### config.mk
export PLATFORM = asap7
export DESIGN_NAME = imm_gen_pipe
export DESIGN_NICKNAME = d
export VERILOG_FILES = /design/src/rtl/imm_gen_pipe.sv
export SDC_FILE = /design/constraint.sdc
export NUM_CORES = 1
export LEC_CHECK = 0
export BUFFER_PORTS_ARGS = -buffer_cell BUFx2_ASAP7_75t_R
export CAP_MARGIN = 20
export CORE_ASPECT_RATIO = 1.2
export CORE_MARGIN = 1.5
export CORE_UTILIZATION = 36
export CORNER = TC
export DETAILED_ROUTE_END_ITERATION = 6
export SYNTH_ARGS = -nofsm -noshare
export SYNTH_HDL_FRONTEND = slang
export SYNTH_SLANG_ARGS = --single-unit
### constraint.sdc
# times in ps, capacitances in fF
create_clock -name Clock -period 240 [get_ports Clock]
set_input_delay 24 -clock Clock [delete_from_list [all_inputs] [get_ports Clock]]
set_output_delay 24 -clock Clock [all_outputs]
set_load 5 [all_outputs]
### src/rtl/imm_gen_pipe.sv
// Pipelined RISC-V immediate generator with a 2-entry skid buffer on the output side.
// Optional CSR zimm format (fmt 6) is compiled in when IMM_ZIMM_EN is defined.
module imm_gen_pipe #(
  parameter int XLEN  = 32,
  parameter int TAG_W = 4
) (
  input  logic             Clock,
  input  logic             Reset,
  input  logic             Flush,
  input  logic             InValid,
  output logic             InReady,
  input  logic [31:0]      InInstr,
  input  logic [TAG_W-1:0] InTag,
  output logic             OutValid,
  input  logic             OutReady,
  output logic [XLEN-1:0]  OutImm,
  output logic [2:0]       OutFmt,
  output logic             OutIllegal,
  output logic [TAG_W-1:0] OutTag
);

  localparam logic [2:0] FMT_R   = 3'd0;
  localparam logic [2:0] FMT_I   = 3'd1;
  localparam logic [2:0] FMT_S   = 3'd2;
  localparam logic [2:0] FMT_B   = 3'd3;
  localparam logic [2:0] FMT_U   = 3'd4;
  localparam logic [2:0] FMT_J   = 3'd5;
  localparam logic [2:0] FMT_ILL = 3'd7;

  localparam logic [6:0] OPC_LOAD      = 7'b0000011;
  localparam logic [6:0] OPC_OP_IMM    = 7'b0010011;
  localparam logic [6:0] OPC_AUIPC     = 7'b0010111;
  localparam logic [6:0] OPC_OP_IMM_32 = 7'b0011011;
  localparam logic [6:0] OPC_STORE     = 7'b0100011;
  localparam logic [6:0] OPC_OP        = 7'b0110011;
  localparam logic [6:0] OPC_LUI       = 7'b0110111;
  localparam logic [6:0] OPC_OP_32     = 7'b0111011;
  localparam logic [6:0] OPC_BRANCH    = 7'b1100011;
  localparam logic [6:0] OPC_JALR      = 7'b1100111;
  localparam logic [6:0] OPC_JAL       = 7'b1101111;
  localparam logic [6:0] OPC_SYSTEM    = 7'b1110011;

  localparam bit IS_RV64 = (XLEN == 64);

  typedef struct packed {
    logic [XLEN-1:0]  imm;
    logic [2:0]       fmt;
    logic             ill;
    logic [TAG_W-1:0] tag;
  } entry_t;

  typedef enum logic [1:0] {
    ST_EMPTY = 2'd0,
    ST_ONE   = 2'd1,
    ST_TWO   = 2'd2
  } state_t;

  state_t state_q, state_d;
  entry_t m_q, m_d;
  entry_t s_q, s_d;
  entry_t dec_entry;
  logic   out_valid_q, out_valid_d;
  logic   in_ready_q, in_ready_d;
  logic   accept, drain;

  logic [XLEN-1:0] imm_i, imm_s, imm_b, imm_u, imm_j;
  logic [6:0]      opcode;

  // Every candidate immediate is sign-extended from its top bit, which is always InInstr[31].
  assign imm_i  = XLEN'($signed(InInstr[31:20]));
  assign imm_s  = XLEN'($signed({InInstr[31:25], InInstr[11:7]}));
  assign imm_b  = XLEN'($signed({InInstr[31], InInstr[7], InInstr[30:25], InInstr[11:8], 1'b0}));
  assign imm_u  = XLEN'($signed({InInstr[31:12], 12'b0}));
  assign imm_j  = XLEN'($signed({InInstr[31], InInstr[19:12], InInstr[20], InInstr[30:21], 1'b0}));
  assign opcode = InInstr[6:0];

  always_comb begin
    dec_entry     = '0;
    dec_entry.tag = InTag;
    dec_entry.fmt = FMT_ILL;
    dec_entry.ill = 1'b1;
    if (InInstr[1:0] == 2'b11) begin
      unique case (opcode)
        OPC_LOAD, OPC_OP_IMM, OPC_JALR: begin
          dec_entry.fmt = FMT_I;
          dec_entry.ill = 1'b0;
          dec_entry.imm = imm_i;
        end
        OPC_OP_IMM_32: begin
          if (IS_RV64) begin
            dec_entry.fmt = FMT_I;
            dec_entry.ill = 1'b0;
            dec_entry.imm = imm_i;
          end
        end
        OPC_STORE: begin
          dec_entry.fmt = FMT_S;
          dec_entry.ill = 1'b0;
          dec_entry.imm = imm_s;
        end
        OPC_BRANCH: begin
          dec_entry.fmt = FMT_B;
          dec_entry.ill = 1'b0;
          dec_entry.imm = imm_b;
        end
        OPC_LUI, OPC_AUIPC: begin
          dec_entry.fmt = FMT_U;
          dec_entry.ill = 1'b0;
          dec_entry.imm = imm_u;
        end
        OPC_JAL: begin
          dec_entry.fmt = FMT_J;
          dec_entry.ill = 1'b0;
          dec_entry.imm = imm_j;
        end
        OPC_OP: begin
          dec_entry.fmt = FMT_R;
          dec_entry.ill = 1'b0;
        end
        OPC_OP_32: begin
          if (IS_RV64) begin
            dec_entry.fmt = FMT_R;
            dec_entry.ill = 1'b0;
          end
        end
        OPC_SYSTEM: begin
          dec_entry.ill = 1'b0;
`ifdef IMM_ZIMM_EN
          // funct3[2] selects the immediate CSR forms; rs1 field carries an unsigned 5-bit uimm.
          if (InInstr[14]) begin
            dec_entry.fmt = 3'd6;
            dec_entry.imm = XLEN'(InInstr[19:15]);
          end else begin
            dec_entry.fmt = FMT_I;
            dec_entry.imm = imm_i;
          end
`else
          dec_entry.fmt = FMT_I;
          dec_entry.imm = imm_i;
`endif
        end
        default: begin
          dec_entry.fmt = FMT_ILL;
          dec_entry.ill = 1'b1;
        end
      endcase
    end
  end

  assign accept = InValid && in_ready_q && !Flush;
  assign drain  = out_valid_q && OutReady;

  always_comb begin
    state_d = state_q;
    m_d     = m_q;
    s_d     = s_q;
    unique case (state_q)
      ST_EMPTY: begin
        if (accept) begin
          m_d     = dec_entry;
          state_d = ST_ONE;
        end
      end
      ST_ONE: begin
        if (accept && drain) begin
          m_d = dec_entry;
        end else if (accept) begin
          s_d     = dec_entry;
          state_d = ST_TWO;
        end else if (drain) begin
          state_d = ST_EMPTY;
        end
      end
      ST_TWO: begin
        if (drain) begin
          m_d     = s_q;
          state_d = ST_ONE;
        end
      end
      default: state_d = ST_EMPTY;
    endcase
    if (Flush) begin
      state_d = ST_EMPTY;
    end
    // Handshake flags are registered copies of the next state so no output is combinational.
    out_valid_d = (state_d != ST_EMPTY);
    in_ready_d  = (state_d != ST_TWO);
  end

  always_ff @(posedge Clock or negedge Reset) begin
    if (!Reset) begin
      state_q     <= ST_EMPTY;
      m_q         <= '0;
      s_q         <= '0;
      out_valid_q <= 1'b0;
      in_ready_q  <= 1'b0;
    end else begin
      state_q     <= state_d;
      m_q         <= m_d;
      s_q         <= s_d;
      out_valid_q <= out_valid_d;
      in_ready_q  <= in_ready_d;
    end
  end

  assign InReady    = in_ready_q;
  assign OutValid   = out_valid_q;
  assign OutImm     = m_q.imm;
  assign OutFmt     = m_q.fmt;
  assign OutIllegal = m_q.ill;
  assign OutTag     = m_q.tag;

endmodule

-- Word-level counts from Yosys, hierarchy flattened
Index checks and enable logic that the tools add are counted.
- bits in writable memories: 0
- latch bits: 0
- memory bits (read-only): 0
- bits of input ports: 41
- register bits: 84
- memories kept: 0
- magnitude comparators: 0
- $add $sub $neg: 0
- div/mod/pow operators: 0
- bitwise operators: 1
- eq/ne operators: 17
- mux-type cells: 14
- $mul: 0
- reduce and logical (&&, ||, !) cells: 12
- shifts and indexed selects: 0
- operators by type and width (operator ; count):
    $pmux W32 S5 ; 1
    $mux W40 ; 3
    $pmux W40 S3 ; 1
    $mux W36 ; 1
    $eq A7 B7 Y1 const B ; 4
    $pmux W4 S6 ; 1
    $eq A7 B6 Y1 const B ; 3
    $eq A7 B5 Y1 const B ; 2
    $mux W2 ; 6
    $ne A2 B2 Y1 const B ; 4
    $eq A7 B2 Y1 const B ; 1
    $pmux W2 S3 ; 1
    $eq A2 B2 Y1 const B ; 2
    $logic_and A1 B1 Y1 ; 4
    $reduce_and A4 Y1 ; 1
    $reduce_or A4 Y1 ; 1
    $reduce_and A3 Y1 ; 1
    $reduce_bool A3 Y1 ; 1
    $eq A2 B1 Y1 const B ; 1
    $logic_not A2 Y1 ; 1
    $reduce_bool A2 Y1 ; 1
    $reduce_or A2 Y1 ; 1
    $logic_not A1 Y1 ; 1
    $not A1 Y1 ; 1

-- Depth between registers and ports, before layout
Gate-level depths: netlist (run 1).
- depth after elaboration: 7
- mapped depth: 7
- gate-level depth less buffers: 5

-- Least setup slack after synthesis (run 1)
Ideal clock, no wire load.
- path kind: flip-flop to flip-flop
- start: register state_q[1]
- end: register m_q, in the netlist OutImm[2]
- slack: -37.8 ps
- arrival time: 249.2 ps
- cell stages (with the launch flop): 7
- path through: DFFASRHQNx1 -> INVx2 -> OR4x1 -> OR3x2 -> BUFx2 -> AO32x1 -> OAI22x1
- cells in the longest elaborated chain, start to end: 3
- elaborated cells between the ends (all ways): 9
- classes of those cells: eq/ne (5); mux (1); reduce/logical (3)
- ends and longest elaborated chain (item ; RTL line ; RTL):
    start, declared ; 58 ; state_t state_q, state_d;
    start signal, assigned ; 198 ; state_q <= state_d;
    $eq A2 B1 Y1 (tied with other cells) ; 157 ; unique case (state_q)
    $ne A2 B2 Y1 (no source line) or $reduce_bool A3 Y1 (tied branches) ; - ;
    $reduce_and A4 Y1 (no source line) ; - ;
    end signal, assigned ; 199 ; m_q <= m_d;
    end, declared ; 59 ; entry_t m_q, m_d;
Parallel ways exist; a longest one is shown, timed or not.
A chain may end at the register's enable or synchronous reset.

-- Worst setup path after layout (run 1)
- start: register state_q[1]
- end: register m_q, in the netlist OutImm[13]
Same word-level chain as after synthesis.

==> results.sh, run 1 <==
export IMPL_status="complete, but fails checks"
export IMPL_violations="negative setup slack"
export IMPL_max_freq_ghz=3.49
export IMPL_ys_ff_latch=84
export IMPL_critPathMaxFanout=7
export IMPL_place_ws_ps=-38.7
export IMPL_synth_simple_area_share_pct=13.0
export IMPL_skew_ps=4.02
export IMPL_synth_top_area_cell="DFFASRHQNx1"
export IMPL_cts_root_buf="BUFx4"
export IMPL_seq_power_share_pct=42.6
export IMPL_clockBufferDepth=2
export IMPL_die_area_sq_um=284
export IMPL_hold_viol=0
export IMPL_grt_usage_pct=7.54
export IMPL_switching_share_pct=34.1
export IMPL_synth_comb_area_leader="compound AO/OA/AOI/OAI gates"
export IMPL_drt_pass1_iter_count=4
export IMPL_synthCells=468
export IMPL_period_needed_ps=287
export IMPL_grt_pass1_wl_microns=2770
export IMPL_clkSinkCount=84
export IMPL_critPathRequiredTime_ps=288
export IMPL_numPortBuffers=82
export IMPL_rows=55
export IMPL_placed_area_sq_um=84.6
export IMPL_fin_ws_ps=-46.6
export IMPL_total_power_uw=1270
export IMPL_fillers=968
export IMPL_die_x_microns=15.6
export IMPL_hold_class="in -> reg"
export IMPL_avgViaCountPerCell=6.79
export IMPL_wl_microns=1820
export IMPL_m4_length_microns=134
export IMPL_yosysUniqueCellTypes=33
export IMPL_post_route_period_util_pct=119
export IMPL_power_frac_comb_pct=35.2
export IMPL_post_dp_hpwl_microns=1250
export IMPL_area_growth_pct=36.5
export IMPL_hold_slack_ps=3.10
export IMPL_first_iter_violations=154
export IMPL_synth_seq_area_share_pct=46.2
export IMPL_critical_path_arrival_ps=335
export IMPL_final_max_slew_viol_count=0
export IMPL_netSwitchingPower_uw=433
export IMPL_slew_headroom_pct=70.4
export IMPL_grt_pass1_vias=5396
export IMPL_rsz0062_at_grt="true"
export IMPL_critPathKind="reg -> reg"
export IMPL_setup_tns_ps=-3119
export IMPL_die_y_microns=18.2
export IMPL_gr_total_overflow=0
export IMPL_synth_cell_area_sq_um=69.0
export IMPL_tritoncts="built"
export IMPL_synth_compound_area_share_pct=31.2
export IMPL_p_leak_uw=0.0795
export IMPL_p_int_uw=836
export IMPL_regToRegSetupSlack_ps=-47
export IMPL_num_vias=5707
export IMPL_synth_xor_area_share_pct=0.233
export IMPL_ant_nets=0
export IMPL_synth_fa_ha_area_share_pct=0
export IMPL_clockPowerShare_pct=22.2
export IMPL_fin_area_sq_um=94.1
export IMPL_highest_layer="M5"
export IMPL_drc_errors=0
export IMPL_fin_nets=766
export IMPL_maxCapViolCount=0
export IMPL_clk_latency_ps=65
export IMPL_routed_wl_m3_microns=915
export IMPL_tightestPinTransition_ps=94.6
export IMPL_critPathCaptureType="flop"
export IMPL_start_kind="flop"
export IMPL_multi_input_area_sq_um=32.0
export IMPL_setup_viol=80
export IMPL_seqCellArea_sq_um=31.8
export IMPL_yosys_top_cells_area="DFFASRHQNx1 46%, OA21x2 7.4%, INVx1 4.5%"
export IMPL_grt_max_degree=38
export IMPL_wl_m2_microns=689
export IMPL_cts_buffers=9
export IMPL_start_util_pct=36.9
export IMPL_ys_warn_count=1
export IMPL_clk_pin_slew_ps=24
export IMPL_pin_count=83
export IMPL_htreeDepth=3
export IMPL_core_area_sq_um=187
export IMPL_diodes=0
export IMPL_power_density_nw_per_um2=13500
export IMPL_wl_per_cell_microns=2.16
export IMPL_peakVddDrop_uv=3600
export IMPL_gp_congestion=0.542
export IMPL_synth_top_area_share_pct=46.2
export IMPL_synth_area_per_cell_sq_um=0.147
export IMPL_drive_gt1_share_pct=43.7
## layout make-up
cell class	instances	area share, %
Clock buffer	14	1.86
Clock inverter	2	0.170
Inverter	72	3.36
Multi-Input combinational cell	274	34.0
Sequential cell	84	33.8
Tap cell	110	3.41
Tie cell	84	3.90
Timing Repair Buffer	200	19.5
## state kept, by name, indices dropped and copies added, names as in the netlist
name        flops
InReady         1
OutFmt          3
OutIllegal      1
OutImm         32
OutTag          4
OutValid        1
s_q            40
state_q         2
## cells in the mapped netlist, drive strengths merged
master and number:
AND2 14, AND3 18, AO21 31, DFFASRHQN 84, AO32 20, OR3 6, OR2 1, AOI211 17
AO221 16, OA222 9, AO22 6, AND4 8, OR4 2, TIEHI 1, OAI21 3, AND5 5
AOI21 3, OA211 3, OAI22 18, NOR3 2, BUF 37, NAND2 34, OA21 50, XNOR2 1
NOR2 7, INV 72
## worst paths after layout
kind                              from    endpoint  depth (start not counted)
setup reg to reg            state_q[1]  OutImm[13]                          6
hold reg to reg              OutFmt[0]   OutFmt[0]                          1
hold / removal             InInstr[18]     s_q[26]                          3
setup / recovery            state_q[1]  OutImm[13]                          6
min in group asynchronous        Reset      s_q[9]                          5
max in group asynchronous        Reset  OutImm[17]                          5
## placed cells by master, fill, tap and decap left out, types with 2 or more instances in the layout
cell	synthesis	layout
AOI21x1	3	3
BUFx10	0	2
OA222x2	9	9
BUFx8	0	2
OR3x1	5	4
AO22x2	0	6
INVx1	71	71
AND4x1	8	8
NAND2x1	33	20
AOI211x1	17	17
TIEHIx1	1	84
OR4x1	2	2
OAI21x1	3	3
AO32x1	20	20
AND2x4	0	6
OAI22x1	18	18
BUFx6f	2	31
NOR2x1	7	7
OA211x2	3	3
AO21x1	31	30
BUFx3	13	35
DFFASRHQNx1	84	84
BUFx12f	1	5
BUFx2	20	129
AND3x1	18	18
OA21x2	50	50
NAND2x2	1	14
AND2x2	14	8
AND5x1	5	5
BUFx4	0	9
OR3x2	1	2
AO221x1	16	16
## stage by stage
step	utilization, %	instances
after floorplan	-	551
after global placement	45.3	759
after detailed placement	45.3	759
after CTS	48.4	820
after global routing	50.4	840
final	50.4	840
## per-layer routing
metal / global-route usage, % / vias to the layer above
M1: - / 2107
M2: 16.8 / 3198
M3: 15.6 / 337
M4: 1.58 / 65
M5: 2.72 / 0
M6: 0 / 0
M7: 0 / -
## repair_timing
item                                    CTS  global route
pin swaps                                 6             8
endpoints found under the setup margin   82            81
hold buffers                             42             5
hold endpoints to repair                 57             5
setup buffers                             2            13
gates cloned                              1             4
gates resized for setup                  13            43
## critical path: stages (launching register included)
cell and delay, ps:
DFFASRHQNx1 66, INVx2 11, OR4x1 49, OR3x2 55, NAND2x2 27, BUFx6f 25
OA222x2 33
## power by group through the flow
stage	clock network [uW]	registers, uW	logic [uW]
global route	296	545	468
CTS	285	533	431
global placement	0	542	410
finish	282	541	447
floorplan	0	534	316
detailed placement	0	543	414
## logic make-up (layout without fill, tap and decap cells)
kind of cell	Yosys count	count (layout)
AO/OA/AOI/OAI	176	176
XOR/XNOR	1	1
buffers and inverters	109	288
flip-flops	84	84
other	1	84
AND/OR/NAND/NOR	97	97
Power figures use the tool's default switching activity.
==> run 2: changes to the inputs <==
CORE_MARGIN = unset   (was 1.5)
RECOVER_POWER = 100   (was unset)
==> results.sh, run 2 (synthesis gave the netlist of run 1 again) <==
export IMPL_tritoncts="built"
export IMPL_numPortBuffers=82
export IMPL_hold_viol=0
export IMPL_critPathBufInv=2
export IMPL_drc_errors=0
export IMPL_grt_pass1_vias=5287
export IMPL_die_x_microns=14.6
export IMPL_critPathMaxFanout=11
export IMPL_clkSinkCount=84
export IMPL_start_util_pct=36.9
export IMPL_fin_ws_ps=-42.5
export IMPL_die_area_sq_um=251
export IMPL_wl_m2_microns=633
export IMPL_pin_count=83
export IMPL_critical_path_arrival_ps=329
export IMPL_grt_usage_pct=8.40
export IMPL_gp_congestion=0.532
export IMPL_highest_layer="M5"
export IMPL_crit_chain="INVx2 > OR4x1 > OR3x2 > NAND2x2 > BUFx6f > OA222x2"
export IMPL_cts_buffers=9
export IMPL_cpMaxStageDelayCell="DFFASRHQNx1"
export IMPL_slowest_delay_ps=67
export IMPL_hold_class="in -> reg"
export IMPL_clk_latency_ps=65
export IMPL_drt_pass1_iter_count=4
export IMPL_status="complete, but fails checks"
export IMPL_seqCellArea_sq_um=31.8
export IMPL_place_inst=757
export IMPL_clk_pin_slew_ps=26
export IMPL_regToRegSetupSlack_ps=-43
export IMPL_fillers=999
export IMPL_max_freq_ghz=3.54
export IMPL_rows=55
export IMPL_grt_pass1_wl_microns=2710
export IMPL_mostFrequentLayoutCell="BUFx2"
export IMPL_cts_root_buf="BUFx4"
export IMPL_final_max_slew_viol_count=0
export IMPL_area_growth_pct=30.1
export IMPL_routed_wl_m3_microns=876
export IMPL_clockBufferDepth=2
export IMPL_core_area_sq_um=187
export IMPL_multi_input_area_sq_um=31.0
export IMPL_power_density_nw_per_um2=13600
export IMPL_final_cell_mix="129 x BUFx2, 84 x DFFASRHQNx1, 84 x TIEHIx1, 71 x INVx1, 50 x OA21x2"
export IMPL_wl_microns=1730
export IMPL_start_kind="flop"
export IMPL_gr_total_overflow=0
export IMPL_post_dp_hpwl_microns=1210
export IMPL_diodes=0
export IMPL_rsz0062_at_grt="true"
export IMPL_stdcell_count=818
export IMPL_first_iter_violations=131
export IMPL_wl_per_cell_microns=2.11
export IMPL_htreeDepth=3
export IMPL_slew_headroom_pct=44.4
export IMPL_critPathCaptureType="flop"
export IMPL_setup_viol=80
export IMPL_ant_nets=0
export IMPL_maxCapViolCount=0
export IMPL_period_needed_ps=283
export IMPL_avgViaCountPerCell=6.90
export IMPL_largest_register_ffs=40
export IMPL_largest_register="s_q"
export IMPL_violations="negative setup slack"
export IMPL_fin_nets=744
export IMPL_drive_gt1_share_pct=39.1
export IMPL_die_y_microns=17.2
export IMPL_tightestPinTransition_ps=178
export IMPL_post_route_period_util_pct=118
export IMPL_grt_max_degree=37
export IMPL_cp_top_family="simple AND/OR/NAND/NOR gates"
export IMPL_num_vias=5644
export IMPL_critPathRequiredTime_ps=287
export IMPL_m4_length_microns=155
export IMPL_total_power_uw=1220
export IMPL_peakVddDrop_uv=3450
export IMPL_skew_ps=4.83
export IMPL_p_leak_uw=0.0691
export IMPL_critPathKind="reg -> reg"
[run 2: power by group]
group / switching [uW] / internal (uW)
sequential: 57.5 / 475
clock: 149 / 112
combinational: 219 / 206
total: 425 / 792
[run 2: path summary, 6_finish.rpt]
check	to	depth (start not counted)	start
setup reg to reg	OutImm[19]	6	state_q[1]
hold reg to reg	OutImm[30]	1	OutImm[30]
hold / removal	s_q[26]	3	InInstr[18]
setup / recovery	OutImm[19]	6	state_q[1]
min in group asynchronous	s_q[12]	4	Reset
max in group asynchronous	s_q[35]	4	Reset
[run 2: what timing repair did]
action / CTS / global route
pin swaps: 5 / 1
setup buffers: 1 / 0
gates resized for setup: 3 / 3
cloned: 1 / 0
endpoints found under the setup margin: 81 / 82
hold buffers: 42 / 2
hold endpoints to repair: 68 / 2
[run 2: per-layer routing]
layer	up-vias	GRT usage (%)
M7	-	0
M6	0	0
M5	0	2.55
M4	62	2.08
M3	381	17.4
M2	3138	18.9
M1	2063	-
[run 2: stage by stage]
| stage | hold slack [ps] | setup WS, ps | util [%] | cell area [sq um] | setup TNS (ps) |
|---|---|---|---|---|---|
| detailed placement | 36.2 | -41.7 | 45.1 | 84.3 | -2415 |
| global placement | 35.2 | -36.8 | 45.1 | 84.3 | -2140 |
| finish | 2.85 | -42.5 | 48.0 | 89.7 | -2620 |
| floorplan | 2.84 | -36.6 | - | 73.3 | -2078 |
| global route | 0.333 | -50.7 | 48.0 | 89.7 | -3235 |
| CTS | 0.608 | -39.3 | 47.9 | 89.6 | -2518 |
[run 2: layout make-up]
| type | count | share of cell area (%) |
|---|---|---|
| timing repair buffer | 178 | 16.6 |
| multi-input combinational | 274 | 34.6 |
| sequential | 84 | 35.5 |
| inverter | 72 | 3.53 |
| clock buffer | 12 | 1.53 |
| clock inverter | 4 | 0.634 |
| tap | 110 | 3.58 |
| tie | 84 | 4.10 |
[run 2: worst min-delay path, cell delays in order]
cell and delay, ps:
BUFx2 15, AO21x1 21, OA21x2 24
==> run 3: changes to the inputs <==
SETUP_SLACK_MARGIN = 50.0   (was unset)
==> results.sh, run 3 (synthesis gave the netlist of run 1 again) <==
export IMPL_p_leak_uw=0.0890
export IMPL_gp_congestion=0.535
export IMPL_power_frac_comb_pct=37.8
export IMPL_largest_register="s_q"
export IMPL_slew_headroom_pct=31.4
export IMPL_core_area_sq_um=187
export IMPL_ant_nets=0
export IMPL_first_iter_violations=169
export IMPL_avgViaCountPerCell=6.80
export IMPL_die_y_microns=17.2
export IMPL_num_vias=6015
export IMPL_status="complete, but fails checks"
export IMPL_rsz0062_at_grt="true"
export IMPL_start_kind="flop"
export IMPL_critPathMaxFanout=8
export IMPL_cts_root_buf="BUFx4"
export IMPL_p_int_uw=867
export IMPL_post_dp_hpwl_microns=1190
export IMPL_post_route_period_util_pct=118
export IMPL_drt_pass1_iter_count=4
export IMPL_power_density_nw_per_um2=13400
export IMPL_wl_per_cell_microns=2.07
export IMPL_setup_tns_ps=-2736
export IMPL_grt_usage_pct=8.84
export IMPL_max_freq_ghz=3.52
export IMPL_critPathRequiredTime_ps=289
export IMPL_fin_nets=810
export IMPL_hold_class="in -> reg"
export IMPL_die_area_sq_um=251
export IMPL_place_ws_ps=-44.9
export IMPL_grt_pass1_vias=5605
export IMPL_tightestPinTransition_ps=219
export IMPL_mostFrequentLayoutCell="BUFx2"
export IMPL_wl_microns=1830
export IMPL_diodes=0
export IMPL_setup_viol=81
export IMPL_start_util_pct=36.9
export IMPL_gr_total_overflow=0
export IMPL_seqCellArea_sq_um=31.8
export IMPL_cts_buffers=9
export IMPL_period_needed_ps=284
export IMPL_htreeDepth=3
export IMPL_critPathKind="reg -> reg"
export IMPL_pin_count=83
export IMPL_peakVddDrop_uv=3930
export IMPL_clkSinkCount=84
export IMPL_clk_pin_slew_ps=27
export IMPL_drc_errors=0
export IMPL_numPortBuffers=82
export IMPL_hold_viol=0
export IMPL_fin_ws_ps=-43.9
export IMPL_maxCapViolCount=0
export IMPL_clockBufferDepth=2
export IMPL_violations="negative setup slack"
export IMPL_netSwitchingPower_uw=462
export IMPL_clk_latency_ps=67
export IMPL_final_max_slew_viol_count=0
export IMPL_tritoncts="built"
export IMPL_seq_power_share_pct=41.2
export IMPL_clockPowerShare_pct=21.0
export IMPL_grt_max_degree=48
export IMPL_critical_path_arrival_ps=333
export IMPL_area_growth_pct=43.8
export IMPL_critPathCaptureType="flop"
export IMPL_drive_gt1_share_pct=48.3
export IMPL_skew_ps=4.52
export IMPL_final_cell_mix="131 x BUFx2, 84 x DFFASRHQNx1, 84 x TIEHIx1, 72 x BUFx3, 71 x INVx1"
export IMPL_rows=55
export IMPL_grt_pass1_wl_microns=2830
export IMPL_largest_register_ffs=40
export IMPL_multi_input_area_sq_um=32.5
export IMPL_switching_share_pct=34.7
export IMPL_fillers=1000
export IMPL_die_x_microns=14.6
## run 3: cell count changes in the layout (fill, tap and decap cells not counted), moves of 2 or more
cell / previous run / this run
NAND2x2: 2 / 25
BUFx3: 31 / 72
BUFx6f: 15 / 29
AO22x1: 6 / 0
NAND2x1: 32 / 9
BUFx12f: 0 / 10
BUFx2: 129 / 131
AO22x2: 0 / 6
## run 3: worst paths after layout
check                            start         end  slack, ps  cells after the start
setup / recovery            state_q[1]     s_q[37]        -44                      7
setup reg to reg            state_q[1]     s_q[37]        -44                      7
min in group asynchronous        Reset     s_q[11]         11                      5
max in group asynchronous        Reset   OutTag[1]        125                      6
hold reg to reg                 s_q[5]      s_q[5]         58                      1
hold / removal             InInstr[22]  OutImm[22]          4                      4
## run 3: area by class of cell
type / count / area share (%)
Tie cell: 84 / 3.70
Inverter: 72 / 3.19
Timing Repair Buffer: 244 / 23.1
Clock inverter: 4 / 0.353
Tap cell: 110 / 3.23
Multi-Input combinational cell: 274 / 32.8
Clock buffer: 12 / 1.51
Sequential cell: 84 / 32.1
## run 3: per-layer routing
metal	global-route usage (%)	wire length, microns
M2	19.9	664
M3	18.4	938
M4	1.91	170
M5	2.76	59
M6	0	0
M7	0	0
## run 3: critical path: stages (launching register included)
cell,delay [ps]
DFFASRHQNx1,67
INVx2,11
OR4x1,46
OR3x2,46
BUFx6f,25
BUFx12f,21
NAND2x2,17
OA21x2,23
## run 3: power groups by stage
stage	clock network, uW	logic, uW	registers [uW]
finish	279	502	547
global route	293	522	553
CTS	280	505	546
detailed placement	0	411	543
global placement	0	408	543
floorplan	0	317	534
## run 3: repair_timing
action,in CTS,in global routing
setup buffers,44,13
resized for setup,106,19
endpoints found under the setup margin,126,126
hold buffers,46,2
gates cloned,7,1
pin swaps,7,20
endpoints found under the hold margin,127,2
## run 3: per-stage QoR
step | area, sq um | total power (uW) | std cells | hold slack, ps | util, %
2_1_floorplan | 73.5 | 852 | 551 | 2.84 | -
3_3_place_gp | 84.3 | 951 | 755 | 19.1 | 45.1
3_5_place_dp | 84.3 | 955 | 755 | 19.3 | 45.1
4_1_cts | 97.8 | 1330 | 868 | 0.0768 | 52.3
5_1_grt | 99.2 | 1370 | 884 | 1.67 | 53.1
6_report | 99.2 | 1330 | 884 | 4.23 | 53.1
